$ cat src/rtl/mux_rr_reg.sv
// mux_rr_reg: N_CH-to-1 round-robin mux feeding one registered valid/ready output stage.
// Latency: an input accepted in cycle T is presented on o_out_* in cycle T+1. Throughput is one transfer per cycle.
// Backpressure: while the output is full and i_out_ready=0, o_in_ready is all zero and the outputs hold.
//
// Ports:
//   clk, rst_n         rising-edge clock, asynchronous active-low reset
//   i_in_valid         per-channel request
//   i_in_data          channel i data at [i*DATA_W +: DATA_W]
//   o_in_ready         one-hot (or zero) combinational grant; independent of i_in_data
//   o_out_valid        output register holds data
//   o_out_data         registered data
//   o_out_ch           index of the channel that supplied o_out_data
//   i_out_ready        consumer accepts o_out_data
//   i_force_en         (MUX_RR_FORCE_SEL_EN only) bypass arbitration
//   i_force_sel        (MUX_RR_FORCE_SEL_EN only) channel to grant while forced
//
// Optional feature macro: MUX_RR_FORCE_SEL_EN. When defined, it adds the forced-select ports.
// A forced grant does not move the round-robin pointer.
module mux_rr_reg #(
    parameter int N_CH   = 4,
    parameter int DATA_W = 8,
    parameter int CH_W   = $clog2(N_CH)
) (
    input  logic                     clk,
    input  logic                     rst_n,
    input  logic [N_CH-1:0]          i_in_valid,
    input  logic [N_CH*DATA_W-1:0]   i_in_data,
    output logic [N_CH-1:0]          o_in_ready,
    output logic                     o_out_valid,
    output logic [DATA_W-1:0]        o_out_data,
    output logic [CH_W-1:0]          o_out_ch,
    input  logic                     i_out_ready
`ifdef MUX_RR_FORCE_SEL_EN
    ,
    input  logic                     i_force_en,
    input  logic [CH_W-1:0]          i_force_sel
`endif
);

    localparam logic [CH_W-1:0] PTR_RST = CH_W'(N_CH - 1);

    logic [CH_W-1:0]   r_ptr;
    logic              r_out_valid;
    logic [DATA_W-1:0] r_out_data;
    logic [CH_W-1:0]   r_out_ch;

    logic              w_can_load;
    logic              w_rr_vld;
    logic [CH_W-1:0]   w_rr_grant;
    logic              w_grant_vld;
    logic [CH_W-1:0]   w_grant;
    logic              w_forced;
    logic [N_CH-1:0]   w_ready;
    logic [DATA_W-1:0] w_sel_data;

    // The output register can accept new data when it is empty or is being popped this cycle.
    assign w_can_load = !r_out_valid || i_out_ready;

    // Round-robin search starting at ptr+1. The loop runs from the farthest offset to the nearest offset,
    // so the last match written is the first requester after ptr.
    always_comb begin
        w_rr_vld   = 1'b0;
        w_rr_grant = '0;
        for (int k = N_CH; k >= 1; k--) begin
            if (i_in_valid[(int'(r_ptr) + k) % N_CH]) begin
                w_rr_vld   = 1'b1;
                w_rr_grant = CH_W'((int'(r_ptr) + k) % N_CH);
            end
        end
    end

`ifdef MUX_RR_FORCE_SEL_EN
    always_comb begin
        w_forced    = 1'b0;
        w_grant_vld = w_rr_vld;
        w_grant     = w_rr_grant;
        if (i_force_en) begin
            w_forced    = 1'b1;
            w_grant     = i_force_sel;
            // An out-of-range select gives no grant.
            w_grant_vld = (int'(i_force_sel) < N_CH) && i_in_valid[i_force_sel];
        end
    end
`else
    always_comb begin
        w_forced    = 1'b0;
        w_grant_vld = w_rr_vld;
        w_grant     = w_rr_grant;
    end
`endif

    // Ready is forced low during reset. Otherwise ready is valid only when the output stage can load.
    always_comb begin
        w_ready = '0;
        if (rst_n && w_can_load && w_grant_vld) begin
            w_ready[w_grant] = 1'b1;
        end
    end

    assign w_sel_data = i_in_data[int'(w_grant) * DATA_W +: DATA_W];

    always_ff @(posedge clk or negedge rst_n) begin
        if (!rst_n) begin
            r_ptr       <= PTR_RST;
            r_out_valid <= 1'b0;
            r_out_data  <= '0;
            r_out_ch    <= '0;
        end else if (w_can_load) begin
            if (w_grant_vld) begin
                r_out_valid <= 1'b1;
                r_out_data  <= w_sel_data;
                r_out_ch    <= w_grant;
                if (!w_forced) begin
                    r_ptr <= w_grant;
                end
            end else begin
                // Drain: data and channel index keep their last values.
                r_out_valid <= 1'b0;
            end
        end
    end

    assign o_in_ready  = w_ready;
    assign o_out_valid = r_out_valid;
    assign o_out_data  = r_out_data;
    assign o_out_ch    = r_out_ch;

endmodule
$ cat config.mk
export PLATFORM = asap7
export DESIGN_NAME = mux_rr_reg
export DESIGN_NICKNAME = d
export VERILOG_FILES = /design/src/rtl/mux_rr_reg.sv
export SDC_FILE = /design/constraint.sdc
export NUM_CORES = 1
export LEC_CHECK = 0
export ABC_AREA = 1
export BUFFER_PORTS_ARGS = -buffer_cell BUFx2_ASAP7_75t_R
export CORE_MARGIN = 2
export CORE_UTILIZATION = 47
export CORNER = BC
export CTS_CLUSTER_SIZE = 8
export DETAILED_ROUTE_END_ITERATION = 10
export GPL_TIMING_DRIVEN = 1
export MAX_ROUTING_LAYER = M5
export PLACE_DENSITY = 0.78
export SYNTH_ARGS = -nofsm -noshare
export SYNTH_HDL_FRONTEND = slang
export SYNTH_SLANG_ARGS = --single-unit
export TNS_END_PERCENT = 100
$ cat constraint.sdc
# times in ps, capacitances in fF
create_clock -name clk -period 220 [get_ports clk]
set_clock_uncertainty 20 [all_clocks]
set_input_delay 11 -clock clk [delete_from_list [all_inputs] [get_ports clk]]
set_output_delay 11 -clock clk [all_outputs]
set_load 2 [all_outputs]
$ cat asap7_excerpts/config.mk
# Excerpt of asap7/config.mk
# The design's config.mk overrides what is set with ?=.
export DONT_USE_CELLS          = *x1p*_ASAP7* *xp*_ASAP7*
export DONT_USE_CELLS          += SDF* ICG*
export IO_PLACER_H             ?= M4
export IO_PLACER_V             ?= M5
export MIN_ROUTING_LAYER       ?= M2
export MIN_CLK_ROUTING_LAYER   ?= M4
export MAX_ROUTING_LAYER       ?= M7
$ cat asap7_excerpts/tech.lef
# Excerpt of asap7/lef/asap7_tech_1x_201209.lef
LAYER M1
  TYPE ROUTING ;
  DIRECTION VERTICAL ;
  PITCH 0.036 ;
  WIDTH 0.018 ;
END M1
LAYER M2
  TYPE ROUTING ;
  DIRECTION HORIZONTAL ;
  WIDTH 0.018 ;
  PITCH 0.045 0.036 ;
END M2
LAYER M3
  TYPE ROUTING ;
  DIRECTION VERTICAL ;
  PITCH 0.036 ;
  WIDTH 0.018 ;
END M3
LAYER M4
  TYPE ROUTING ;
  DIRECTION HORIZONTAL ;
  PITCH 0.048 ;
  WIDTH 0.024 ;
END M4
LAYER M5
  TYPE ROUTING ;
  DIRECTION VERTICAL ;
  PITCH 0.048 ;
  WIDTH 0.024 ;
END M5
LAYER M6
  TYPE ROUTING ;
  DIRECTION HORIZONTAL ;
  PITCH 0.064 ;
  WIDTH 0.032 ;
END M6
LAYER M7
  TYPE ROUTING ;
  DIRECTION VERTICAL ;
  PITCH 0.064 ;
  WIDTH 0.032 ;
  TYPE ROUTING ;
  DIRECTION VERTICAL ;
END M7
# Excerpt of asap7/lef/asap7sc7p5t_28_R_1x_220121a.lef
SITE asap7sc7p5t
  CLASS CORE ;
  SIZE 0.054 BY 0.270 ;
END asap7sc7p5t
$ cat asap7_excerpts/setRC.tcl
# Excerpt of asap7/setRC.tcl
# Resistance in kohm and capacitance in fF, per um of wire. Final timing uses extracted values instead.
set_layer_rc -layer M2 -resistance 4.62311E-02 -capacitance 1.84542E-01
set_layer_rc -layer M3 -resistance 3.63251E-02 -capacitance 1.53955E-01
set_layer_rc -layer M4 -resistance 2.03083E-02 -capacitance 1.89434E-01
set_layer_rc -layer M5 -resistance 1.93005E-02 -capacitance 1.71593E-01
set_layer_rc -layer M6 -resistance 1.18619E-02 -capacitance 1.76146E-01
set_layer_rc -layer M7 -resistance 1.25311E-02 -capacitance 1.47030E-01
set_wire_rc -signal -resistance 3.23151E-02 -capacitance 1.73323E-01
set_wire_rc -clock -resistance 5.13971E-02 -capacitance 1.44549E-01
$ cat asap7_excerpts/cells.lib
/* Excerpt of the cell library that the flow read, with its values unchanged. Cells: for some kinds
   of gate, the type with the most instances after synthesis (run 1). It also covers part of the
   worst setup path after layout (run 1). Delay tables are given for some arcs of that path. Units
   and nominal conditions, the same in each file, are given once. Other cells, attributes and tables
   are omitted. */
/* asap7/lib/NLDM/asap7sc7p5t_AO_RVT_FF_nldm_211120.lib.gz */
library (asap7sc7p5t_AO_RVT_FF_nldm_211120) {
  delay_model : table_lookup;
  capacitive_load_unit (1,ff);
  leakage_power_unit : "1pW";
  time_unit : "1ps";
  voltage_unit : "1V";
  input_threshold_pct_fall : 50;
  input_threshold_pct_rise : 50;
  nom_temperature : 0;
  nom_voltage : 0.77;
  output_threshold_pct_fall : 50;
  output_threshold_pct_rise : 50;
  slew_lower_threshold_pct_fall : 10;
  slew_lower_threshold_pct_rise : 10;
  slew_upper_threshold_pct_fall : 90;
  slew_upper_threshold_pct_rise : 90;
  operating_conditions (PVT_0P77V_0C) {
    process : 1;
    temperature : 0;
    voltage : 0.77;
  }
  cell (AOI21x1_ASAP7_75t_R) {
    area : 0.11664;
    leakage_power () {
      value : 80.7926;
    }
    pin (Y) {
      direction : output;
      function : "(!A1 * !B) + (!A2 * !B)";
      max_capacitance : 23.04;
    }
    pin (A1) {
      direction : input;
      capacitance : 1.23979;
    }
    pin (A2) {
      direction : input;
      capacitance : 1.08977;
    }
    pin (B) {
      direction : input;
      capacitance : 1.24162;
    }
  }
}
/* asap7/lib/NLDM/asap7sc7p5t_INVBUF_RVT_FF_nldm_220122.lib.gz */
library (asap7sc7p5t_INVBUF_RVT_FF_nldm_211120) {
  lu_table_template (delay_template_7x7_x1) {
    variable_1 : input_net_transition;
    variable_2 : total_output_net_capacitance;
  }
  cell (INVx1_ASAP7_75t_R) {
    area : 0.04374;
    leakage_power () {
      value : 32.6162;
    }
    pin (Y) {
      direction : output;
      function : "!A";
      max_capacitance : 46.08;
      timing () {
        related_pin : "A";
        timing_sense : negative_unate;
        timing_type : combinational;
        cell_rise (delay_template_7x7_x1) {
          index_1 ("5, 10, 20, 40, 80, 160, 320");
          index_2 ("0.72, 1.44, 2.88, 5.76, 11.52, 23.04, 46.08");
          values ( \
            "5.14806, 7.10554, 10.9386, 18.4988, 33.611, 63.8098, 124.057", \
            "6.61307, 8.77241, 12.5882, 20.1878, 35.2695, 65.3812, 125.717", \
            "8.68634, 11.5546, 16.0743, 23.6779, 38.7117, 68.7532, 129.057", \
            "11.5826, 15.3862, 21.4407, 30.6086, 45.8807, 76.0423, 136.01", \
            "15.5679, 20.7902, 28.861, 41.2033, 59.6935, 89.9615, 149.886", \
            "21.3729, 28.3053, 39.0587, 55.8996, 80.5968, 117.616, 178.899", \
            "30.1036, 39.2435, 53.6985, 75.924, 109.691, 159.007, 233.942" \
          );
        }
      }
    }
    pin (A) {
      direction : input;
      capacitance : 0.683716;
    }
  }
}
/* asap7/lib/NLDM/asap7sc7p5t_OA_RVT_FF_nldm_211120.lib.gz */
library (asap7sc7p5t_OA_RVT_FF_nldm_211120) {
  cell (OAI21x1_ASAP7_75t_R) {
    area : 0.11664;
    leakage_power () {
      value : 91.5746;
    }
    pin (Y) {
      direction : output;
      function : "(!A1 * !A2) + (!B)";
      max_capacitance : 46.08;
    }
    pin (A1) {
      direction : input;
      capacitance : 1.23921;
    }
    pin (A2) {
      direction : input;
      capacitance : 1.07892;
    }
    pin (B) {
      direction : input;
      capacitance : 1.37889;
    }
  }
}
/* asap7/lib/NLDM/asap7sc7p5t_SIMPLE_RVT_FF_nldm_211120.lib.gz */
library (asap7sc7p5t_SIMPLE_RVT_FF_nldm_250407) {
  lu_table_template (delay_template_7x7) {
    variable_1 : input_net_transition;
    variable_2 : total_output_net_capacitance;
  }
  cell (NAND2x1_ASAP7_75t_R) {
    area : 0.08748;
    cell_leakage_power : 73.0228;
    leakage_power () {
      value : 73.0228;
    }
    pin (Y) {
      direction : output;
      function : "(!A) + (!B)";
      max_capacitance : 46.08;
    }
    pin (A) {
      direction : input;
      capacitance : 1.07898;
    }
    pin (B) {
      direction : input;
      capacitance : 1.08055;
    }
  }
  cell (NOR2x1_ASAP7_75t_R) {
    area : 0.08748;
    cell_leakage_power : 45.8729;
    leakage_power () {
      value : 45.8729;
    }
    pin (Y) {
      direction : output;
      function : "(!A * !B)";
      max_capacitance : 46.08;
    }
    pin (A) {
      direction : input;
      capacitance : 1.08944;
    }
    pin (B) {
      direction : input;
      capacitance : 1.10419;
    }
  }
  cell (NOR2x2_ASAP7_75t_R) {
    area : 0.1458;
    pin (Y) {
      direction : output;
      function : "(!A * !B)";
      max_capacitance : 92.16;
      timing () {
        related_pin : "B";
        timing_sense : negative_unate;
        timing_type : combinational;
        cell_rise (delay_template_7x7) {
          index_1 ("5, 10, 20, 40, 80, 160, 320");
          index_2 ("1.44, 2.88, 5.76, 11.52, 23.04, 46.08, 92.16");
          values ( \
            "6.09016, 8.06951, 11.8775, 19.3542, 34.1921, 63.8194, 123.039", \
            "7.48035, 9.57951, 13.4041, 20.9057, 35.7729, 65.4195, 124.63", \
            "9.25752, 12.0381, 16.54, 24.08, 38.9748, 68.6449, 127.871", \
            "11.6423, 15.2468, 21.14, 30.3126, 45.4381, 75.0007, 134.34", \
            "14.76, 19.5049, 27.2185, 39.2934, 57.8292, 88.1072, 147.358", \
            "18.9692, 25.131, 35.1373, 51.0353, 75.4672, 112.901, 173.518", \
            "24.5708, 32.5985, 45.5831, 66.4232, 98.5469, 147.987, 223.113" \
          );
        }
      }
    }
    pin (A) {
      direction : input;
      capacitance : 2.10831;
    }
    pin (B) {
      direction : input;
      capacitance : 2.22658;
    }
  }
}
== Word-level counts from Yosys, hierarchy flattened ==
Index checks and enable logic that the tools add are counted.
Storage, ports and cells
  flip-flop bits (word level): 13
  bits of input ports: 39
Cells by class
  add/subtract/negate cells: 4
  magnitude comparators: 6
  shift operators: 1
  mux-type cells: 24
  bitwise gates (word level): 4
  reduce and logical (&&, ||, !) cells: 10
Operators by type and width (count)
  $shiftx A32 B6 Y8: 1
  $lt A3 B4 Y1 const B: 4
  $mux W1: 14
  $bmux W1 S2: 4
  $mux W2: 4
  $reduce_or A2 Y1: 4
  $add A2 B1 Y2 const B: 2
  $add A2 B2 Y2 const B: 2
  $and A1 B1 Y1 const A: 4
  $mux W4: 1
  $logic_and A1 B1 Y1: 3
  $lt A2 B3 Y1 const B: 1
  $demux W1 S2: 1
  $ge A2 B1 Y1 const B: 1
  $reduce_and A2 Y1: 1
  $logic_not A1 Y1: 1
  $logic_or A1 B1 Y1: 1

== Logic depth before layout (Yosys ltp) ==
Gate-level depths: netlist (run 1).
  word-level depth: 15
  mapped depth: 12

== Least setup slack after synthesis (run 1) ==
No wires, ideal clock.
  path kind: register to register
  from: reg r_ptr[0]
  to: reg r_out_data[3], in the netlist o_out_data[3]
  library setup time: 15.1 ps
  data arrival time: 216.8 ps
  required time: 184.9 ps
  setup slack: -31.8 ps
  stages on the path, launching flop included: 13
  path buffers: 2
  period minus slack after synthesis: 251.8 ps
  path through: DFFASRHQNx1 > BUFx6f > NOR2x1 > NOR2x2 > NOR2x2 > NOR2x1 > NAND2x1 > AOI21x1 > BUFx6f > OAI21x1 > NAND2x1 > AOI21x1 > AOI21x1
Between the ends
  longest elaborated chain between the ends: 9
  elaborated cells on any way between the ends: 26
  those cells by class: add/sub: 4; shift: 1; mux: 20; reduce/logical: 1
RTL lines
  start, declared: RTL line 42  | logic [CH_W-1:0] r_ptr;
  start signal, assigned: RTL line 114  | r_ptr <= w_grant;
  $add A2 B1 Y2: RTL line 65, 67
  $bmux W1 S2: RTL line 65  | if (i_in_valid[(int'(r_ptr) + k) % N_CH]) begin
  $mux W1 (implied by the code) (2 in series): RTL line 65
  $mux W2 / $mux W1 (equally long branches) (4 in series): RTL line 65
  $shiftx A32 B6 Y8 / $reduce_and A2 Y1 (equally long branches)
  end signal, assigned: RTL line 111  | r_out_data <= w_sel_data;
  end, declared: RTL line 44  | logic [DATA_W-1:0] r_out_data;
Several ways; a longest one is shown, not always the timed one. The select of a mux whose other input is x is not followed.
A chain may end at the register's enable or synchronous reset.

== Final worst setup path (run 1) ==
  from: reg r_ptr[0]
  to: out o_in_ready[0]
Between the ends
  longest elaborated chain between the ends: 13
  elaborated cells on any way between the ends: 31
  those cells by class: add/sub: 4; order compare: 2; mux: 23; reduce/logical: 2
RTL lines
  $add A2 B1 Y2: RTL line 65, 67
  $bmux W1 S2: RTL line 65
  $mux W1 (implied by the code) (2 in series): RTL line 65
  $mux W2 (4 in series): RTL line 65
  $lt A2 B3 Y1 (implied by the code) / $ge A2 B1 Y1 (equally long branches): RTL line 96  | w_ready[w_grant] = 1'b1;
  $logic_and A1 B1 Y1 (implied by the code): RTL line 96
  $mux W1 (implied by the code): RTL line 96
  $demux W1 S2: RTL line 96
  $mux W4 (*): RTL line 95  | if (rst_n && w_can_load && w_grant_vld) begin
  end, declared: RTL line 28  | output logic [N_CH-1:0] o_in_ready,
Every way passes the cells marked *; elsewhere a longest branch is shown, timed or not. The select of a mux whose other input is x is not followed.

== Cells and area after synthesis (run 1), for the excerpt's cell types ==
Instances and area
  OAI21x1: count 38, area 4.432 um^2
  INVx1: count 28, area 1.225 um^2
  AOI21x1: count 25, area 2.916 um^2
  NAND2x1: count 23, area 2.012 um^2
  NOR2x1: count 17, area 1.487 um^2
  NOR2x2: count 4, area 0.583 um^2
  types not in the excerpt (17): count 46, area 8.631 um^2
  all cells: count 181, area 21.287 um^2

== Worst setup path after layout (run 1), arc by arc ==
Extracted parasitics: loads include the wires, and delays are computed at the effective capacitance, not at the whole load.
Start of the path
  path kind: register to output
  clock arrival at the launching flip-flop: 30.6 ps
Arcs
  DFFASRHQNx1: timing arc CLK -> QN, edges rise -> fall, wire delay to the input 0.0 ps, input slew 17.4 ps, fanout 4, output load 4.79 fF, arc delay 56.5 ps
  BUFx6f: timing arc A -> Y, edges fall -> fall, wire delay to the input 0.4 ps, input slew 38.3 ps, fanout 8, output load 14.51 fF, arc delay 25.9 ps
  NAND2x2: timing arc A -> Y, edges fall -> rise, wire delay to the input 0.6 ps, input slew 17.6 ps, fanout 2, output load 2.37 fF, arc delay 13.0 ps
  AOI21x1: timing arc A1 -> Y, edges rise -> fall, wire delay to the input 0.2 ps, input slew 14.3 ps, fanout 2, output load 2.60 fF, arc delay 12.7 ps
  NOR2x1: timing arc B -> Y, edges fall -> rise, wire delay to the input 0.5 ps, input slew 17.6 ps, fanout 2, output load 1.99 fF, arc delay 12.9 ps
  BUFx3: timing arc A -> Y, edges rise -> rise, wire delay to the input 0.3 ps, input slew 17.5 ps, fanout 1, output load 1.66 fF, arc delay 15.3 ps
  OAI21x1: timing arc A1 -> Y, edges rise -> fall, wire delay to the input 0.2 ps, input slew 7.1 ps, fanout 2, output load 3.98 fF, arc delay 12.7 ps
  BUFx6f: timing arc A -> Y, edges fall -> fall, wire delay to the input 0.2 ps, input slew 24.1 ps, fanout 1, output load 2.85 fF, arc delay 17.2 ps
  NOR2x2: timing arc B -> Y, edges fall -> rise, wire delay to the input 0.6 ps, input slew 6.8 ps, fanout 2, output load 2.65 fF, arc delay 8.1 ps
  OAI21x1: timing arc A1 -> Y, edges rise -> fall, wire delay to the input 0.5 ps, input slew 12.0 ps, fanout 2, output load 1.84 fF, arc delay 9.3 ps
  INVx1: timing arc A -> Y, edges fall -> rise, wire delay to the input 0.1 ps, input slew 15.0 ps, fanout 2, output load 2.38 fF, arc delay 12.7 ps
  AND3x1: timing arc A -> Y, edges rise -> rise, wire delay to the input 0.4 ps, input slew 18.1 ps, fanout 1, output load 0.84 fF, arc delay 19.8 ps
  BUFx3: timing arc A -> Y, edges rise -> rise, wire delay to the input 0.1 ps, input slew 9.9 ps, fanout 1, output load 2.37 fF, arc delay 14.1 ps
End of the path
  data arrival time: 265.0 ps
  required time: 189.0 ps
  setup slack: -76.0 ps

==> results of run 1 <==
-- layout by cell type (no fill, tap or decap), drive strengths merged --
| master | Yosys | layout |
|---|---|---|
| OA21 | 1 | 2 |
| DFFASRHQN | 13 | 13 |
| AOI21 | 25 | 25 |
| AO21 | 5 | 5 |
| AND3 | 4 | 4 |
| TIEHI | 1 | 13 |
| AND2 | 4 | 4 |
| BUF | 7 | 189 |
| OAI21 | 38 | 38 |
| NAND3 | 2 | 2 |
| INV | 31 | 31 |
| NAND2 | 28 | 28 |
| XOR2 | 1 | 1 |
| NOR2 | 21 | 21 |
-- logic make-up (layout without fill, tap and decap cells) --
| kind of cell | Yosys count | in the layout | synth area share [%] |
|---|---|---|---|
| AOI/OAI and AO/OA | 69 | 70 | 37.1 |
| buffers and inverters | 38 | 220 | 11.2 |
| other | 1 | 13 | 0.205 |
| xor gates and xnor gates | 1 | 1 | 0.753 |
| and+or+nand+nor | 59 | 59 | 27.7 |
| DFF | 13 | 13 | 23.2 |
-- worst register-to-register path, stage delays in order (launching register included) --
cell         delay, ps
DFFASRHQNx1         56
BUFx6f              26
NAND2x2             14
AOI21x1             13
NOR2x1              13
BUFx3               16
OAI21x1             13
BUFx6f              17
NOR2x2               9
BUFx3               16
BUFx6f              16
OAI21x1              9
AOI21x1             12
OAI21x1             11
NAND2x1             10
-- through the flow --
stage	util (%)	TNS (ps)	setup WS [ps]	total power, uW	instance area [um2]
floorplan	-	-372	-30.0	1150	22.0
global placement	69.3	-535	-37.8	1480	29.8
detailed placement	69.3	-588	-41.8	1490	29.8
CTS	85.7	-796	-64.7	1710	36.9
global route	88.8	-981	-81.6	1890	38.2
finish	88.8	-901	-76.0	1850	38.2
-- metal layers --
metal / vias up / global-route usage [%] / share of wire, %
M1: 957 / - / -
M2: 1366 / 14.6 / 27
M3: 240 / 19.8 / 54
M4: 43 / 2.67 / 11
M5: 0 / 3.33 / 7.5
M6: 0 / - / 0
M7: - / - / 0
-- flip-flops by register name, indices dropped and copies added (netlist names) --
register / flops
r_ptr: 2
o_out_ch: 2
o_out_valid: 1
o_out_data: 8
-- power groups by stage --
| stage | Sequential [uW] | Clock (uW) | Combinational [uW] |
|---|---|---|---|
| finish | 179 | 54.5 | 1620 |
| global route | 180 | 55.9 | 1660 |
| CTS | 177 | 53.9 | 1480 |
| detailed placement | 179 | 0 | 1320 |
| global placement | 178 | 0 | 1310 |
| floorplan | 178 | 0 | 973 |
-- area by class of cell --
class	count	area (um2)
clock buffers	4	0.292
fillers	144	4.83
inverters	31	1.50
multi-input cells	130	14.4
flip-flops and latches	13	4.93
well taps	48	1.40
tie cells	13	0.569
repair buffers	185	15.1
-- repair_timing --
item                       4_1_cts  5_1_grt
setup buffers                   14        9
pin swaps                       12       11
hold endpoints to repair        22        0
cloned                           0        1
setup endpoints to repair       17       17
resized for setup                5       14
hold buffers                    75        0
-- how the worst max path moves through the flow --
stage / from / to / slack (ps)
3_3_place_gp: r_ptr[0] / o_out_data[5] / -38
3_5_place_dp: r_ptr[0] / o_out_data[5] / -42
4_1_cts: r_ptr[0] / o_in_ready[2] / -65
5_1_grt: r_ptr[0] / o_in_ready[0] / -82
2_1_floorplan: r_ptr[0] / o_out_data[3] / -30
6_report: r_ptr[0] / o_in_ready[0] / -76
==> impl_metrics.ini, run 1 <==
[critical_path]
r2r_slack_ps = -63
cp_num_cells = 12
worstPathArrival_ps = 265
cp-start-kind = flop
timing.rr.end = o_out_data[6]
critPathTopFamily = buffers and inverters
ff2ff_path_depth = 14
path_class = reg2out
reg2reg_from = r_ptr[0]
crit_slowest_cell = DFFASRHQNx1
path_cells = BUFx6f, NAND2x2, AOI21x1, NOR2x1, BUFx3, OAI21x1, BUFx6f, NOR2x2, OAI21x1, INVx1, AND3x1, BUFx3
crit_buf_inv = 5
critPathRequiredTime_ps = 189
end_kind = output pin
crit_path_max_incr_delay_ps = 56
critPathMaxFanout = 8

[detailed_routing]
drt_first_pass_iters = 4
avgViaCountPerCell = 6.15
initialDrtViolationCount = 36
wl_per_cell_um = 2.05
wirelength_um = 870
wl_m4_um = 100
wl_m3_um = 468
route.detailed.drc = 0
via_count = 2606
final_antenna_net_count = 0
wl_m2_um = 235

[power_and_ir_drop]
p_int_uw = 918
power.share.sequential_pct = 9.7
peakVddDrop_v = 0.0114
clock_power_share_pct = 2.9
sw_frac_of_total_pct = 50.4
p_comb_share_pct = 87.4
power.leakage_uw = 0.0223
p_switching_uw = 932
powerDensity_nw_per_um2 = 48400

[grt]
grt_pass1_vias = 2458
gr-total-overflow = 0
track_usage_pct = 11.0
grt_max_degree = 14
grt_pass1_wl_um = 1200

[place]
place_inst = 323
dpl.hpwl_um = 479
place.gp.congestion = 0.596
port_buffers = 53

[hold_path]
hold_path.class = in2async

[timing]
min_period_over_period_pct = 135
fmax_ghz = 3.38
slew_viol_final = 0
min_period_ps = 296
finalSetupViolations = 17
finalHoldViolations = 0
fin_ws_ps = -76.0
maxSlewHeadroom_pct = 85.7
grt_setup_unrepaired = true
worst_pin_slew_ps = 45.8
hold_ws_ps = 5.13

[clock_tree]
cts_tree = built
htree_levels = 1
cts_sinks = 13
clockRootBuffer = BUFx2
numCtsBuffers = 3
path_clk_slew_ps = 19
clock_path_buffers = 2
clk_latency_ps = 31

[floorplan]
io-pin-count = 54
fp.dieH_um = 10.7
dieArea_um2 = 115
initial_utilization_pct = 49.5
die_w_um = 10.7
rows = 24
core-area_um2 = 43.0

[synthesis]
synth-seq-cells = 13
yosysWarnings = 1
ys_async_sr_fraction_pct = 100
ys.flop_type = DFFASRHQNx1
synth_cell_types = 23
synth_top_area_share_pct = 23.2
synth_commonest_cells = 38 x OAI21x1, 28 x INVx1, 25 x AOI21x1
syn_area_um2 = 21.3
seq_area_frac_synth_pct = 23.2
syn_avg_cell_area_um2 = 0.118
synthCells = 181
synth_most_common_cell = OAI21x1
synth_top_cell_by_area = DFFASRHQNx1
synthTopCellsByArea = DFFASRHQNx1 23%, OAI21x1 21%, AOI21x1 14%

[cells_and_area]
stdcell_count = 424
nNetsFinal = 416
diodes = 0
drive_above_1_share_pct = 57.2
area_delta_synth_final_pct = 79.5

[flow_run]
drv_cap = 0

[status]
status = finished with violations
violations = setup timing
No activity file was read; power rests on OpenSTA's default activity.
==> inputs of run 2 (changes only) <==
SETUP_SLACK_MARGIN = 50.0   (was unset)
==> run 2 against run 1 <==
Effect of this change:
- the flow still finishes with violations (setup timing)
- maximum frequency increased by 1.0%
- clock-buffer cell count unchanged
- sequential power about the same
- register-to-register slack improved by 5 ps
- flip-flop and latch count unchanged
==> impl_metrics.ini, run 2 (synthesis results as in run 1) <==
[timing]
maxSlewHeadroom_pct = 85.2
fmax_ghz = 3.41
finalHoldViolations = 0
slew_viol_final = 0
worst_pin_slew_ps = 47.2
min_period_ps = 293
grt_setup_unrepaired = true
fin_ws_ps = -73.0
min_period_over_period_pct = 133
finalSetupViolations = 17

[power_and_ir_drop]
power.share.sequential_pct = 10.0
power.leakage_uw = 0.0217
p_int_uw = 898
p_switching_uw = 904
powerDensity_nw_per_um2 = 47900
sw_frac_of_total_pct = 50.2
total_power_uw = 1800
peakVddDrop_v = 0.0121
clock_power_share_pct = 3.0
p_comb_share_pct = 87.1

[floorplan]
io-pin-count = 54
core-area_um2 = 43.0
dieArea_um2 = 115
initial_utilization_pct = 49.5
rows = 24
fp.dieH_um = 10.7
die_w_um = 10.7

[cells_and_area]
largest_register_ffs = 8
diodes = 0
fill_cells = 157
stdcell_count = 421
area_delta_synth_final_pct = 76.8
final_area_um2 = 37.6
final_cell_mix = 129 x BUFx2, 45 x BUFx3, 38 x OAI21x1, 28 x INVx1, 25 x AOI21x1
utilization_pct = 87.5
nNetsFinal = 413
final_common_cell = BUFx2
drive_above_1_share_pct = 55.5

[clock_tree]
path_clk_slew_ps = 17
clock_path_buffers = 2
numCtsBuffers = 3
cts_sinks = 13
clk_latency_ps = 31
cts_tree = built
htree_levels = 1
clockRootBuffer = BUFx2

[critical_path]
ff2ff_path_depth = 14
worstPathArrival_ps = 262
path_class = reg2out
cp-start-kind = flop
critPathRequiredTime_ps = 189
critPathMaxFanout = 8
end_kind = output pin

[detailed_routing]
initialDrtViolationCount = 26
wl_per_cell_um = 1.95
avgViaCountPerCell = 5.87
final_antenna_net_count = 0
wirelength_um = 823
drt_first_pass_iters = 3
route.detailed.drc = 0
via_count = 2472

[place]
dpl.hpwl_um = 479
port_buffers = 53
place_area_um2 = 29.8
place.gp.congestion = 0.596
place_inst = 323

[grt]
grt_pass1_vias = 2519
grt_max_degree = 14
gr-total-overflow = 0
grt_pass1_wl_um = 1210
track_usage_pct = 10.9

[hold_path]
hold_path.class = in2async

[status]
status = finished with violations
violations = setup timing

[flow_run]
drv_cap = 0
run 2: cell count changes in the layout (fill, tap and decap cells not counted), sizes merged:
cell	before	now
BUF	189	186
run 2: routing by layer:
layer	vias to the layer above	routed length, um	GRT usage, %
M7	-	0	-
M6	0	0	-
M5	0	49	2.86
M4	35	98	3.31
M3	187	452	19.9
M2	1299	222	14.2
M1	951	-	-
run 2: critical path, stage by stage, from the launching register on:
cell	delay [ps]
DFFASRHQNx1	56
BUFx6f	23
BUFx3	14
OAI21x1	12
NAND2x2	14
NAND2x1	9
OAI21x1	18
NOR2x2	17
NOR2x1	13
AND2x2	18
AND3x1	19
BUFx3	15
run 2: stage by stage:
stage               worst slack [ps]  TNS [ps]  hold WS [ps]
floorplan                      -30.0      -372         -34.8
finish                         -73.0      -898          4.62
CTS                            -64.7      -795          4.58
detailed placement             -41.8      -588         -2.32
global route                   -81.0     -1010          4.47
global placement               -37.8      -535         -2.56
run 2: area by class of cell:
| cell class | instances | area (um2) | area share (%) |
|---|---|---|---|
| inverters | 31 | 1.44 | 3.83 |
| well taps | 48 | 1.40 | 3.72 |
| repair buffers | 182 | 14.9 | 39.5 |
| clock buffers | 4 | 0.292 | 0.775 |
| multi-input cells | 130 | 14.2 | 37.6 |
| flip-flops and latches | 13 | 4.93 | 13.1 |
| tie cells | 13 | 0.569 | 1.51 |
run 2: path summary, 6_finish.rpt:
check | end | start | slack (ps)
worst max-delay path | o_in_ready[2] | r_ptr[0] | -73
worst min register to register | o_out_valid | o_out_valid | 25
worst min-delay path | o_out_ch[1] | rst_n | 5
max in group asynchronous | r_ptr[0] | rst_n | 145
min in group clk | o_out_data[7] | i_in_data[31] | 9
worst max register to register | o_out_data[3] | r_ptr[0] | -58
run 2: power by group through the flow:
stage                     Clock [uW]  Combinational (uW)  Sequential (uW)
final                           53.8                1570              179
after global routing            55.8                1620              180
after CTS                       53.9                1490              177
after detailed placement           0                1320              179
after global placement             0                1310              178
after floorplan                    0                 973              178
run 2: what timing repair did:
item / 4_1_cts / 5_1_grt
pin swaps: 12 / 3
setup endpoints to repair: 17 / 17
setup buffers: 14 / 4
resized for setup: 7 / 2
hold buffers: 75 / 0
cloned: 0 / 1
hold endpoints to repair: 22 / 0
==> inputs of run 3 (changes only) <==
CORE_UTILIZATION = 52   (was 47)
HOLD_SLACK_MARGIN = 10.0   (was unset)
PLACE_DENSITY = 0.82   (was 0.78)
clock period = 310 ps   (was 220 ps; I/O delays follow)
==> run 3 against run 2 <==
Effect of this change:
- the run still ends with setup timing unresolved
- utilization rose by 9.7 points
- setup slack better by 70 ps
- sequential power fell by 27%
- first-iteration DRC count grew 85%
- sequential share of layout area shrank 0.17 points
- clock-buffer cell count is the same
- worst hold slack gained 8.5 ps
- critical path type unchanged
==> impl_metrics.ini, run 3 (synthesis results as in run 1) <==
[status]
status = finished with violations
violations = setup timing

[critical_path]
critPathMaxFanout = 7
critPathRequiredTime_ps = 275
end_kind = output pin
timing.rr.end = o_out_data[6]
crit_path_max_incr_delay_ps = 50
worstPathArrival_ps = 278
cp-start-kind = flop
worstSetupEndpoint = o_in_ready[1]
path_class = reg2out
crit_slowest_cell = DFFASRHQNx1
reg2reg_from = r_ptr[0]
crit_path_start = r_ptr[0]
path_cells = BUFx3, BUFx6f, AND2x4, NOR2x2, NOR2x2, NOR2x1, NAND2x1, AOI21x1, BUFx6f, OAI21x1, INVx1, AND3x1, BUFx3
r2r_slack_ps = 7
ff2ff_path_depth = 15

[clock_tree]
clock_path_buffers = 2
htree_levels = 1
numCtsBuffers = 3
cts_tree = built
path_clk_slew_ps = 21
clk_latency_ps = 31
cts_sinks = 13
clockRootBuffer = BUFx2

[timing]
fin_ws_ps = -3.07
fin_setup_tns_ps = -4.74
min_period_over_period_pct = 101
finalHoldViolations = 0
maxSlewHeadroom_pct = 84.9
slew_viol_final = 0
finalSetupViolations = 2
min_period_ps = 313
fmax_ghz = 3.19
worst_pin_slew_ps = 48.2
grt_setup_unrepaired = true

[detailed_routing]
avgViaCountPerCell = 6.82
route.detailed.drc = 0
via_count = 2859
initialDrtViolationCount = 48
wl_per_cell_um = 2.68
final_antenna_net_count = 0
drt_first_pass_iters = 4
wirelength_um = 1120

[cells_and_area]
final_common_cell = BUFx2
largest_register_ffs = 8
final_cell_mix = 130 x BUFx2, 40 x BUFx3, 38 x OAI21x1, 26 x INVx1, 25 x AOI21x1
drive_above_1_share_pct = 55.8
diodes = 0
area_delta_synth_final_pct = 79.1
fill_cells = 54
final_area_um2 = 38.1
stdcell_count = 419
nNetsFinal = 413

[power_and_ir_drop]
powerDensity_nw_per_um2 = 36600
peakVddDrop_v = 0.0133
power.leakage_uw = 0.0226

[place]
port_buffers = 53
place_inst = 294
place_area_um2 = 26.9
dp_slack_ps = 23.0
dpl.hpwl_um = 429
place.gp.congestion = 0.588

[floorplan]
initial_utilization_pct = 54.3
dieArea_um2 = 108
io-pin-count = 54
die_w_um = 10.4
fp.dieH_um = 10.4
rows = 23
core-area_um2 = 39.2

[flow_run]
drv_cap = 0

[grt]
grt_pass1_vias = 2496
gr-total-overflow = 0
track_usage_pct = 13.0
grt_max_degree = 15
grt_pass1_wl_um = 1370

[hold_path]
hold_path.class = in2reg
==> run 3: cell types whose count changed in the layout (fill, tap and decap cells not counted), moves of 2 or more <==
cell	before	now
BUFx12f	1	3
BUFx6f	9	13
BUFx3	45	40
INVx1	28	26
==> run 3: worst min-delay path by stage <==
stage | startpoint | to | depth (start not counted)
floorplan | rst_n | r_ptr[0] | 0
global placement | rst_n | o_out_data[4] | 1
detailed placement | rst_n | o_out_data[4] | 1
CTS | i_in_data[11] | o_out_data[3] | 7
global route | i_in_data[23] | o_out_data[7] | 7
finish | i_in_data[23] | o_out_data[7] | 7
==> run 3: area by class of cell <==
| type | instances | area [um2] | share of cell area [%] |
|---|---|---|---|
| Sequential cell | 13 | 4.93 | 12.9 |
| Clock buffer | 4 | 0.292 | 0.765 |
| Multi-Input combinational cell | 129 | 14.0 | 36.7 |
| Timing Repair Buffer | 183 | 15.5 | 40.6 |
| Tie cell | 13 | 0.569 | 1.49 |
| Tap cell | 46 | 1.34 | 3.52 |
| Inverter | 31 | 1.52 | 3.98 |
==> run 3: timing repair <==
item,CTS,global route
resized for setup,30,2
pin swaps,19,18
hold buffers,76,0
hold endpoints to repair,22,0
cloned,0,0
setup endpoints to repair,17,17
setup buffers,30,15
==> run 3: report_power, final <==
| part | switching, uW | total [uW] | internal, uW | leakage, uW |
|---|---|---|---|---|
| Sequential | 19.4 | 130 | 111 | 0.00151 |
| Clock | 23.1 | 40.3 | 17.2 | 0.000174 |
| Combinational | 664 | 1230 | 561 | 0.0209 |
==> run 3: layer usage <==
metal	global-route usage (%)	wire, um	part of all wire, %
M4	4.48	185	16
M7	-	0	0
M2	18.9	294	26
M5	2.75	98	8.7
M3	22.1	545	48
M6	-	0	0
==> run 3: metrics by stage <==
stage	total power (uW)	utilization [%]	hold slack (ps)
after floorplan	809	-	-30.3
after global placement	903	68.5	1.57
after detailed placement	908	68.5	1.61
after CTS	1210	93.5	11.2
after global routing	1410	97.2	13.3
final	1400	97.2	13.1
==> run 3: worst max-delay path: cells and delay by family (launching register included) <==
kind / cells / cell delay [ps]
DFF: 1 / 50
AOI/OAI and AO/OA: 2 / 29
and+or+nand+nor: 6 / 81
buffers and inverters: 5 / 81
